[config.mk]
export PLATFORM = ihp-sg13g2
export DESIGN_NAME = mem_access_sequencer
export DESIGN_NICKNAME = d
export VERILOG_FILES = /design/src/rtl/mips_pkg.sv /design/src/rtl/mem_access_sequencer.sv
export SDC_FILE = /design/constraint.sdc
export NUM_CORES = 1
export LEC_CHECK = 0
export ABC_CLOCK_PERIOD_IN_PS = 3800
export BUFFER_PORTS_ARGS = -buffer_cell sg13g2_buf_2
export CORE_MARGIN = 22
export CORE_UTILIZATION = 48
export DETAILED_ROUTE_END_ITERATION = 10
export PLACE_DENSITY = 0.79
export SKIP_CTS_REPAIR_TIMING = 1
export SLEW_MARGIN = 25
export SYNTH_ARGS = -nofsm -noshare
export SYNTH_HDL_FRONTEND = slang
export SYNTH_SLANG_ARGS = --single-unit
export TNS_END_PERCENT = 1
[constraint.sdc]
create_clock -name clock -period 3.8 [get_ports clock]
set_input_delay 0.57 -clock clock [delete_from_list [all_inputs] [get_ports clock]]
set_output_delay 0.57 -clock clock [all_outputs]
set_load 0.02 [all_outputs]
[src/rtl/mips_pkg.sv]
// Shared definitions for the multicycle MIPS datapath: memory sequencer states,
// default memory latency and instruction field positions.
package mips_pkg;

    typedef enum logic [2:0] {
        IDLE       = 3'd0,
        RD_WAIT    = 3'd1,
        RD_CAPTURE = 3'd2,
        WR_PULSE   = 3'd3,
        DONE       = 3'd4
    } mem_state_e;

    localparam int MEM_LATENCY_DEFAULT = 2;

    localparam int OPCODE_MSB = 31;
    localparam int OPCODE_LSB = 26;
    localparam int FUNCT_MSB  = 5;
    localparam int FUNCT_LSB  = 0;

endpackage

[src/rtl/mem_access_sequencer.sv]
// Sequences one memory read or write at a time for the multicycle datapath,
// capturing read data into either the instruction register or the memory data register.
module mem_access_sequencer
    import mips_pkg::*;
#(
    parameter int MEM_LATENCY = MEM_LATENCY_DEFAULT
)
(
    input  logic        clock,
    input  logic        reset,
    input  logic        req,
    input  logic        req_we,
    input  logic        req_fetch,
    input  logic [31:0] req_addr,
    input  logic [31:0] req_wdata,
    input  logic [31:0] mem_rdata,
    output logic [31:0] mem_addr,
    output logic [31:0] mem_wdata,
    output logic        mem_wr,
    output logic        busy,
    output logic        done,
    output logic [31:0] ir,
    output logic [31:0] mdr,
    output logic [5:0]  opcode,
    output logic [5:0]  funct
);

    // The wait counter runs from MEM_LATENCY-1 down to 0, so RD_WAIT spans MEM_LATENCY cycles.
    localparam logic [2:0] WAIT_LOAD = 3'(MEM_LATENCY - 1);

    mem_state_e  state_q, state_d;
    logic [2:0]  cnt_q, cnt_d;
    logic [31:0] addr_q, addr_d;
    logic [31:0] wdata_q, wdata_d;
    logic        fetch_q, fetch_d;
    logic [31:0] ir_q, ir_d;
    logic [31:0] mdr_q, mdr_d;

    always_ff @(posedge clock or posedge reset) begin
        if (reset) begin
            state_q <= IDLE;
            cnt_q   <= 3'd0;
            addr_q  <= 32'd0;
            wdata_q <= 32'd0;
            fetch_q <= 1'b0;
            ir_q    <= 32'd0;
            mdr_q   <= 32'd0;
        end else begin
            state_q <= state_d;
            cnt_q   <= cnt_d;
            addr_q  <= addr_d;
            wdata_q <= wdata_d;
            fetch_q <= fetch_d;
            ir_q    <= ir_d;
            mdr_q   <= mdr_d;
        end
    end

    // Requests are only looked at in IDLE; everywhere else they are dropped, not queued.
    always_comb begin
        state_d = state_q;
        cnt_d   = cnt_q;
        addr_d  = addr_q;
        wdata_d = wdata_q;
        fetch_d = fetch_q;
        ir_d    = ir_q;
        mdr_d   = mdr_q;
        case (state_q)
            IDLE: begin
                if (req) begin
                    addr_d  = req_addr;
                    wdata_d = req_wdata;
                    fetch_d = req_fetch;
                    if (req_we) begin
                        state_d = WR_PULSE;
                    end else begin
                        state_d = RD_WAIT;
                        cnt_d   = WAIT_LOAD;
                    end
                end
            end
            RD_WAIT: begin
                if (cnt_q == 3'd0) begin
                    state_d = RD_CAPTURE;
                end else begin
                    cnt_d = cnt_q - 3'd1;
                end
            end
            RD_CAPTURE: begin
                if (fetch_q) begin
                    ir_d = mem_rdata;
                end else begin
                    mdr_d = mem_rdata;
                end
                state_d = DONE;
            end
            WR_PULSE: state_d = DONE;
            DONE:     state_d = IDLE;
            default:  state_d = IDLE;
        endcase
    end

    // Strobes decode straight from the state register so reset clears them without waiting for an edge.
    assign mem_wr    = (state_q == WR_PULSE);
    assign busy      = (state_q != IDLE);
    assign done      = (state_q == DONE);
    assign mem_addr  = addr_q;
    assign mem_wdata = wdata_q;
    assign ir        = ir_q;
    assign mdr       = mdr_q;
    assign opcode    = ir_q[OPCODE_MSB:OPCODE_LSB];
    assign funct     = ir_q[FUNCT_MSB:FUNCT_LSB];

endmodule

==> results of run 1 <==
-- per-stage QoR --
stage | instances | area (um^2)
2_1_floorplan | 319 | 9620
3_3_place_gp | 576 | 11700
3_5_place_dp | 576 | 11700
4_1_cts | 632 | 13300
5_1_grt | 632 | 13300
6_report | 632 | 13300
-- cell families (layout without fill, tap and decap cells) --
logic type | count (synthesis) | count (layout) | share of synthesized area, %
buf+inv | 32 | 345 | 4.19
compound gates | 5 | 5 | 0.585
simple gates | 17 | 17 | 1.94
flops | 135 | 135 | 68.8
mux | 130 | 130 | 24.5
-- area by class of cell --
type                            instances  area, um^2  area share [%]
Timing Repair Buffer                  283        2490            18.8
Multi-Input combinational cell        152        2600            19.6
Clock inverter                          7        38.1           0.287
Sequential cell                       135        6610            49.8
Clock buffer                           49        1500            11.3
Inverter                                6        32.7           0.246
-- worst max-delay path by stage --
| stage | startpoint | to | slack [ns] | cells past startpoint |
|---|---|---|---|---|
| after floorplan | reset | cnt_q[0]$_DFFE_PP0P_ | 0.72 | 1 |
| after global placement | reset | ir[5]$_DFFE_PP0P_ | 1.99 | 6 |
| after detailed placement | reset | ir[5]$_DFFE_PP0P_ | 1.90 | 6 |
| after CTS | state_q[2]$_DFFE_PP0P_ | mdr[21]$_DFFE_PP0P_ | 2.10 | 7 |
| after global routing | state_q[2]$_DFFE_PP0P_ | mdr[25]$_DFFE_PP0P_ | 1.98 | 7 |
| final | state_q[0]$_DFFE_PP0P_ | busy | 2.12 | 4 |
-- critical path: stages (launching register included) --
cell	delay [ns]
dfrbpq_1	0.20
buf_1	0.16
nor3_2	0.19
inv_1	0.09
buf_2	0.11
-- registers in the layout (all words and copies together), names as in the netlist --
register,cells
cnt_q,3
state_q,3
mem_wdata,32
fetch_q,1
ir,32
mdr,32
mem_addr,32
-- synthesized netlist by cell type --
master,count,share of area [%]
a21o_1,3,0.40
a21oi_1,2,0.19
and2_1,1,0.094
and3_1,2,0.26
buf_1,12,0.91
buf_2,2,0.19
buf_4,2,0.30
buf_8,10,2.5
dfrbpq_1,135,69
inv_1,6,0.34
mux2_1,130,25
nand2_1,2,0.15
nand2_2,2,0.23
nand3_1,2,0.19
nand3b_1,1,0.13
nor2_1,2,0.15
nor3_1,1,0.094
nor3_2,3,0.51
or3_1,1,0.13
-- layer usage --
layer / up-vias / routed length, um / part of all wire [%]
Metal5: - / 0 / 0
Metal4: 0 / 107 / 0.48
Metal3: 22 / 10400 / 46
Metal2: 1651 / 11900 / 53
Metal1: 1852 / - / -
-- power groups by stage --
stage                     Combinational (W)  Sequential [W]  Clock [W]
final                               0.00188         0.00317    0.00177
after global routing                0.00199         0.00323    0.00185
after CTS                           0.00191         0.00318    0.00178
after detailed placement            0.00190         0.00318          0
after global placement              0.00186         0.00317          0
after floorplan                    0.000813         0.00351          0
-- layout by cell type (no fill, tap or decap), drive strengths merged, types with 2 or more instances in the layout --
| cell type | n |
|---|---|
| a21o | 3 |
| a21oi | 2 |
| and3 | 2 |
| buf | 332 |
| dfrbpq | 135 |
| inv | 13 |
| mux2 | 130 |
| nand2 | 4 |
| nand3 | 2 |
| nor2 | 2 |
| nor3 | 4 |
==> flow_summary.toml, run 1 <==
[timing]
fin_skew_ns = 0.00980
timing.final.ws_setup_ns = 2.12
period_minus_slack_ns = 1.68
slew_headroom_pct = 85.2
rsz0062_at_grt = "false"
finalSetupTns_ns = 0
drv_fanout = 1
report.final.slew_viol_count = 0
worst_pin_slew_ns = 0.370
hold_violations = 0
timing.fmax_mhz = 595
fin_crit_sh_pct = 44.2
whs_ns = 0.296
setup_violations = 0

[global_routing]
track_usage_pct = 8.59
grt_max_degree = 17
grtUsagemetal4_pct = 0
grt_pass1_wl_mm = 32.1
grt_use_metal3_pct = 14.0
antenna_found_initial = 0
grt_overflow_total = 0
grt_use_metal2_pct = 21.2
grt_pass1_vias = 4067
busiest_layer = "Metal2"

[floorplan]
ios = 244
die_w_um = 186
core_um2 = 19700
taps = 0
die_h_um = 186
die_area_um2 = 34400
start_util_pct = 48.7
rows = 37

[routing]
drtAntennaViolNets = 0
dr_total_vias = 3525
drt_pre_antenna_iters = 4
wl_mm = 22.3
drc = 0
wl_per_cell_um = 35.3
drt-initial-drc-count = 129
vias_per_cell = 5.58

[power_and_ir_drop]
switching_share_pct = 25.4
power.internal_w = 0.00508
finalPower_w = 0.00681
pwr-share-seq_pct = 46.5
clockPowerShare_pct = 25.9
p_leak_nw = 536
powerDensity_nw_per_um2 = 513
p_comb_share_pct = 27.5
ir_drop_uv = 6150
p_switching_w = 0.00173

[worst_setup_path]
cp-end-kind = "output pin"
cp_max_fo = 7
r2r-start = "state_q[2]$_DFFE_PP0P_"
crit_required_ns = 3.23
crit-reg2reg-capture = "ir[31]$_DFFE_PP0P_"
rr_worst_depth = 7
startpoint_type = "flop"
worstSetupPathType = "flop to output pin"
arrival_ns = 1.11
r2r_slack_ns = 2.13

[logic_synthesis]
synth.avg_cell_area_um2 = 30.2
ys_ff_latch = 135
synth_cells = 319
ys_seq_area_share_pct = 68.8
synth_nets = 420
yosysWarnings = 1
netlist_area_um2 = 9620
synth_cell_types = 19

[run_status]
status = "finished with violations"
violations = "fanout limit"

[clock_network]
h-tree-depth = 5
root_buffer = "buf_8"
clock_latency_ns = 0.37
clock-sinks = 135
cts_tree = "done"
clk_path_buf_depth = 3
clkSlewWorstSetupHoldPaths_ns = 0.02
numCtsBuffers = 49

[final_layout]
num_antenna_cells = 0
utilization_pct = 67.3
syn_to_final_growth_pct = 38.1
finalNetCount = 728
drive_gt1_share_pct = 47.0
fillCellCount = 829

[place]
io_buffers = 243
place_congestion = 0.616
post-place-ws_ns = 1.90
hpwlAfterDp_mm = 17.7

[hold_path]
min_from = "cnt_q[2]$_DFFE_PP0P_"
holdPathEnd = "cnt_q[2]$_DFFE_PP0P_"
hold_path_depth = 1
worstHoldPathType = "flop to flop"

[flow_run]
drv_cap = 0
Note: power is estimated with default switching activity, not from simulation.
==> run 2: changes to the inputs <==
ABC_CLOCK_PERIOD_IN_PS = 1750   (was 3800)
clock period = 1.75 ns   (was 3.8 ns; I/O delays follow)
==> run 2 against run 1 <==
The run still ends with fanout limit unresolved. Sequential share of layout area is 0.22 points lower. Clock skew is 0.0059 ns higher. Flip-flop and latch count stayed put.
==> flow_summary.toml, run 2 (same netlist as run 1, synthesis figures left out) <==
[timing]
setup_violations = 0
drv_fanout = 1
hold_violations = 0
fin_skew_ns = 0.0157
slew_headroom_pct = 89.2
timing.fmax_mhz = 813
period_minus_slack_ns = 1.23
finalSetupTns_ns = 0
rsz0062_at_grt = "false"
worst_pin_slew_ns = 0.270
fin_crit_sh_pct = 70.3
report.final.slew_viol_count = 0

[flow_run]
drv_cap = 0

[final_layout]
fin_cells = 637
finalNetCount = 733
num_antenna_cells = 0
syn_to_final_growth_pct = 38.7
utilization_pct = 67.6
drive_gt1_share_pct = 48.0
mostFrequentLayoutCells = "buf_2 (250), dfrbpq_1 (135), mux2_1 (130)"
fillCellCount = 833
layout_commonest_cell = "buf_2"

[worst_setup_path]
worstSetupPathType = "flop to output pin"
critPathMaxStageDelay_ns = 0.22
cp_max_fo = 6
path_delay_family = "buffers and inverters"
crit_required_ns = 1.49
startpoint_type = "flop"
cp_num_buf_inv = 2
arrival_ns = 0.97
cp-end-kind = "output pin"
worstPathCellList = "buf_1 -> nor3_1 -> buf_2"
slowest_stage = "dfrbpq_1"

[floorplan]
die_area_um2 = 34400
die_w_um = 186
taps = 0
ios = 244
die_h_um = 186
start_util_pct = 48.7
core_um2 = 19700
rows = 37

[global_routing]
grt_max_degree = 17
antenna_found_initial = 0
track_usage_pct = 8.51
grt_pass1_wl_mm = 31.6
grt_pass1_vias = 3991
grt_overflow_total = 0

[power_and_ir_drop]
p_leak_nw = 533
ir_drop_uv = 8830
powerDensity_nw_per_um2 = 1110

[run_status]
status = "finished with violations"
violations = "fanout limit"

[clock_network]
clkSlewWorstSetupHoldPaths_ns = 0.03
root_buffer = "buf_8"
h-tree-depth = 5
numCtsBuffers = 49
clock-sinks = 135
clk_path_buf_depth = 3
clock_latency_ns = 0.37
cts_tree = "done"

[hold_path]
worstHoldPathType = "input port to flop"

[place]
io_buffers = 243
hpwlAfterDp_mm = 17.5
place_congestion = 0.592
dp_cells = 581

[routing]
wl_mm = 22.1
drt_pre_antenna_iters = 4
wl_metal3_mm = 9.87
wl_per_cell_um = 34.8
dr_total_vias = 3515
drt-initial-drc-count = 152
drtAntennaViolNets = 0
metal2_length_mm = 12.2
vias_per_cell = 5.52
drc = 0
wl_metal4_um = 83
==> run 2: changes by cell type in the layout (fill, tap and decap cells not counted), sizes merged <==
cell / delta
buf: +5
==> run 2: where the power goes <==
| group | total [W] | internal (W) | switching, W |
|---|---|---|---|
| clock | 0.00383 | 0.00272 | 0.00112 |
| sequential | 0.00687 | 0.00630 | 0.000572 |
| combinational | 0.00407 | 0.00202 | 0.00205 |
| total | 0.0148 | 0.0110 | 0.00374 |
==> run 2: cell type report <==
cell class	count	area, um^2	area share, %
flip-flops and latches	135	6610	49.6
multi-input cells	152	2600	19.5
repair buffers	288	2550	19.1
clock buffers	49	1500	11.3
clock inverters	7	38.1	0.286
inverters	6	34.5	0.258
==> run 2: worst paths after layout <==
| check | cells after the start | slack, ns | from | end |
|---|---|---|---|---|
| setup / recovery | 3 | 0.52 | state_q[0]$_DFFE_PP0P_ | done |
| max in group asynchronous | 5 | 0.97 | reset | mem_addr[20]$_DFFE_PP0P_ |
| min in group asynchronous | 3 | 0.30 | reset | ir[31]$_DFFE_PP0P_ |
| setup reg to reg | 5 | 0.55 | state_q[0]$_DFFE_PP0P_ | mem_addr[24]$_DFFE_PP0P_ |
| hold / removal | 2 | 0.08 | req_addr[26] | mem_addr[26]$_DFFE_PP0P_ |
| hold reg to reg | 1 | 0.29 | cnt_q[2]$_DFFE_PP0P_ | cnt_q[2]$_DFFE_PP0P_ |
==> run 2: stage by stage <==
step	setup slack (ns)	instance area [um^2]	total power [W]	hold WS (ns)
2_1_floorplan	0.101	9620	0.00936	0.267
5_1_grt	0.453	13300	0.0153	0.0470
4_1_cts	0.492	13300	0.0149	0.0712
3_3_place_gp	0.601	11800	0.0109	0.278
3_5_place_dp	0.553	11800	0.0110	0.283
6_report	0.520	13300	0.0148	0.0841
==> run 2: layer usage <==
metal   vias to the layer above  share of wire [%]  GRT usage (%)
Metal2                     1635                 55           21.4
Metal1                     1860                  -              -
Metal4                        0               0.37              0
Metal3                       20                 45           13.6
Metal5                        -                  0              0
==> run 3: changes to the inputs <==
ABC_AREA = 1   (was unset)
ABC_CLOCK_PERIOD_IN_PS = 1290   (was 1750)
CORE_UTILIZATION = 49   (was 48)
PLACE_DENSITY = 0.8   (was 0.79)
clock period = 1.29 ns   (was 1.75 ns; I/O delays follow)
==> run 3 against run 2 <==
The flow still finishes with violations (fanout limit). Synthesized area up 2.5%. Global-route usage grew 0.17 points. Clock power grew 36%. Hold slack lost 0.058 ns. Clock skew fell by 0.0082 ns. Setup slack lost 0.39 ns. Via count up 20%. Flip-flop and latch count did not move. Total power up 35%. Clock-buffer cell count stayed put. Core utilization rose by 1.1 points. Die area increased by 0.32%. Critical endpoint is now mem_wdata[28]$_DFFE_PP0P_. Largest power group unchanged.
==> flow_summary.toml, run 3 <==
[worst_setup_path]
worstSetupPathType = "flop to flop"
slowest_stage = "dfrbpq_1"
startpoint_type = "flop"
worstPathCellList = "nor2_2 -> nand3_1 -> buf_4 -> buf_4 -> buf_1 -> mux2_1"
cpMostUsedCell = "buf_4"
crit_required_ns = 1.53
critPathMaxStageDelay_ns = 0.24
cp_max_fo = 8
arrival_ns = 1.39
cp-end-kind = "flop"

[final_layout]
num_antenna_cells = 0
syn_to_final_growth_pct = 37.9
fin_area_um2 = 13600
mostFrequentLayoutCells = "buf_2 (250), dfrbpq_1 (135), nand2_1 (77)"
finalNetCount = 856
drive_gt1_share_pct = 40.1
layout_commonest_cell = "buf_2"
fin_cells = 760

[routing]
vias_per_cell = 5.53
drc = 0
wl_mm = 22.9
drtAntennaViolNets = 0
metal2_length_mm = 12.6
wl_metal4_um = 508
dr_total_vias = 4206
drt-initial-drc-count = 170
wl_per_cell_um = 30.2
wl_metal3_mm = 9.84
drt_pre_antenna_iters = 4
topRoutingLayerUsed = "Metal4"

[power_and_ir_drop]
powerDensity_nw_per_um2 = 1470
power.internal_w = 0.0146
p_switching_w = 0.00532
pwr-share-seq_pct = 46.8
switching_share_pct = 26.6
p_leak_nw = 523
p_comb_share_pct = 27.2
clockPowerShare_pct = 26.0
ir_drop_uv = 16100

[logic_synthesis]
synth_common_cells = "dfrbpq_1 (135), nand2_1 (77), o21ai_1 (67), mux2_1 (65), inv_1 (37)"
ys_ff_latch = 135
netlist_area_um2 = 9860
synth_cell_types = 18
ys.flop_type = "dfrbpq_1"
synth-compound-area-share_pct = 6.26
yosysTopAreaCell = "dfrbpq_1"
synth_nets = 533
synth_comb_area_leader = "multiplexers"
synthMuxAreaShare_pct = 12.0
synthXorXnorAreaFrac_pct = 0.147
yosysWarnings = 1
synth_cells = 432
synthTopCellsByArea = "dfrbpq_1 (67%), mux2_1 (12%), o21ai_1 (6.2%), nand2_1 (5.7%), buf_16 (2.3%)"
yosysMostFrequentCell = "dfrbpq_1"
synth_top_cell_area_share_pct = 67.1
ys_seq_area_share_pct = 67.1
synth_simple_gate_area_share_pct = 7.05
synth.avg_cell_area_um2 = 22.8

[place]
io_buffers = 243
hpwlAfterDp_mm = 18.4
place_congestion = 0.591
dp_cells = 701
place_area_um2 = 12000

[global_routing]
grt_max_degree = 17
antenna_found_initial = 0
track_usage_pct = 8.68
grt_overflow_total = 0
grt_pass1_wl_mm = 33.0
grt_pass1_vias = 4412

[timing]
worst_pin_slew_ns = 0.247
fin_skew_ns = 0.00741
finalSetupTns_ns = 0
setup_violations = 0
report.final.slew_viol_count = 0
slew_headroom_pct = 90.2
fin_crit_sh_pct = 89.7
timing.fmax_mhz = 864
rsz0062_at_grt = "false"
period_minus_slack_ns = 1.16
hold_violations = 0
drv_fanout = 1

[floorplan]
core_um2 = 19800
die_h_um = 186
start_util_pct = 49.8
die_area_um2 = 34500
rows = 37
die_w_um = 186
ios = 244
taps = 0

[clock_network]
cts_tree = "done"
h-tree-depth = 5
clock_latency_ns = 0.36
clk_path_buf_depth = 3
clkSlewWorstSetupHoldPaths_ns = 0.03
root_buffer = "buf_8"
numCtsBuffers = 49
clock-sinks = 135

[run_status]
status = "finished with violations"
violations = "fanout limit"

[flow_run]
drv_cap = 0

[hold_path]
worstHoldPathType = "input port to flop"
run 3: cell types whose count changed after synthesis, moves of 5 or more:
cell	change
buf_4	+11
nand2_1	+75
inv_1	+31
buf_16	+5
buf_8	-10
o21ai_1	+67
mux2_1	-65
run 3: worst paths after layout:
| path | start | slack (ns) | cells after the start | end |
|---|---|---|---|---|
| max | state_q[2]$_DFFE_PP0P_ | 0.13 | 6 | mem_wdata[28]$_DFFE_PP0P_ |
| min | req_wdata[10] | 0.03 | 2 | mem_wdata[10]$_DFFE_PP0P_ |
| max reg2reg | state_q[2]$_DFFE_PP0P_ | 0.13 | 6 | mem_wdata[28]$_DFFE_PP0P_ |
| min reg2reg | ir[22]$_DFFE_PP0P_ | 0.29 | 2 | ir[22]$_DFFE_PP0P_ |
| max in group asynchronous | reset | 0.70 | 4 | mdr[2]$_DFFE_PP0P_ |
| min in group asynchronous | reset | 0.17 | 3 | cnt_q[0]$_DFFE_PP0P_ |
run 3: routing by layer:
layer / vias to the layer above / GRT usage, %
Metal5: - / 0
Metal1: 2177 / -
Metal3: 71 / 13.1
Metal4: 0 / 0.199
Metal2: 1958 / 22.6
run 3: power groups by stage:
| stage | registers, W | logic [W] | clock network, W |
|---|---|---|---|
| floorplan | 0.0103 | 0.00233 | 0 |
| finish | 0.00933 | 0.00543 | 0.00519 |
| global route | 0.00949 | 0.00586 | 0.00544 |
| global placement | 0.00930 | 0.00534 | 0 |
| CTS | 0.00935 | 0.00551 | 0.00525 |
| detailed placement | 0.00936 | 0.00550 | 0 |
run 3: cells by family (layout without fill, tap and decap cells):
kind of cell	Yosys count	count (layout)
compound gates	68	68
xor+xnor	1	1
buf+inv	71	399
flops	135	135
mux	65	65
simple gates	92	92
run 3: metrics by stage:
stage	utilization [%]	hold WS, ns	power, W	setup slack [ns]
3_5_place_dp	60.6	0.281	0.0149	0.100
5_1_grt	68.7	0.00192	0.0208	0.0738
3_3_place_gp	60.6	0.278	0.0146	0.176
2_1_floorplan	-	0.280	0.0126	0.302
4_1_cts	68.4	0.00216	0.0201	0.100
6_report	68.7	0.0259	0.0200	0.133
run 3: critical path, delay by kind of cell, from the launching register on:
kind                   cells  cell delay, ns
buffers and inverters      3            0.43
and+or+nand+nor            2            0.14
DFF                        1            0.24
muxes                      1            0.21
run 3: area by class of cell:
cell class | count | area, um^2
Clock inverter | 7 | 38.1
Inverter | 37 | 207
Clock buffer | 49 | 1500
Fill cell | 830 | 6210
Multi-Input combinational cell | 226 | 2510
Sequential cell | 135 | 6610
Timing Repair Buffer | 306 | 2720
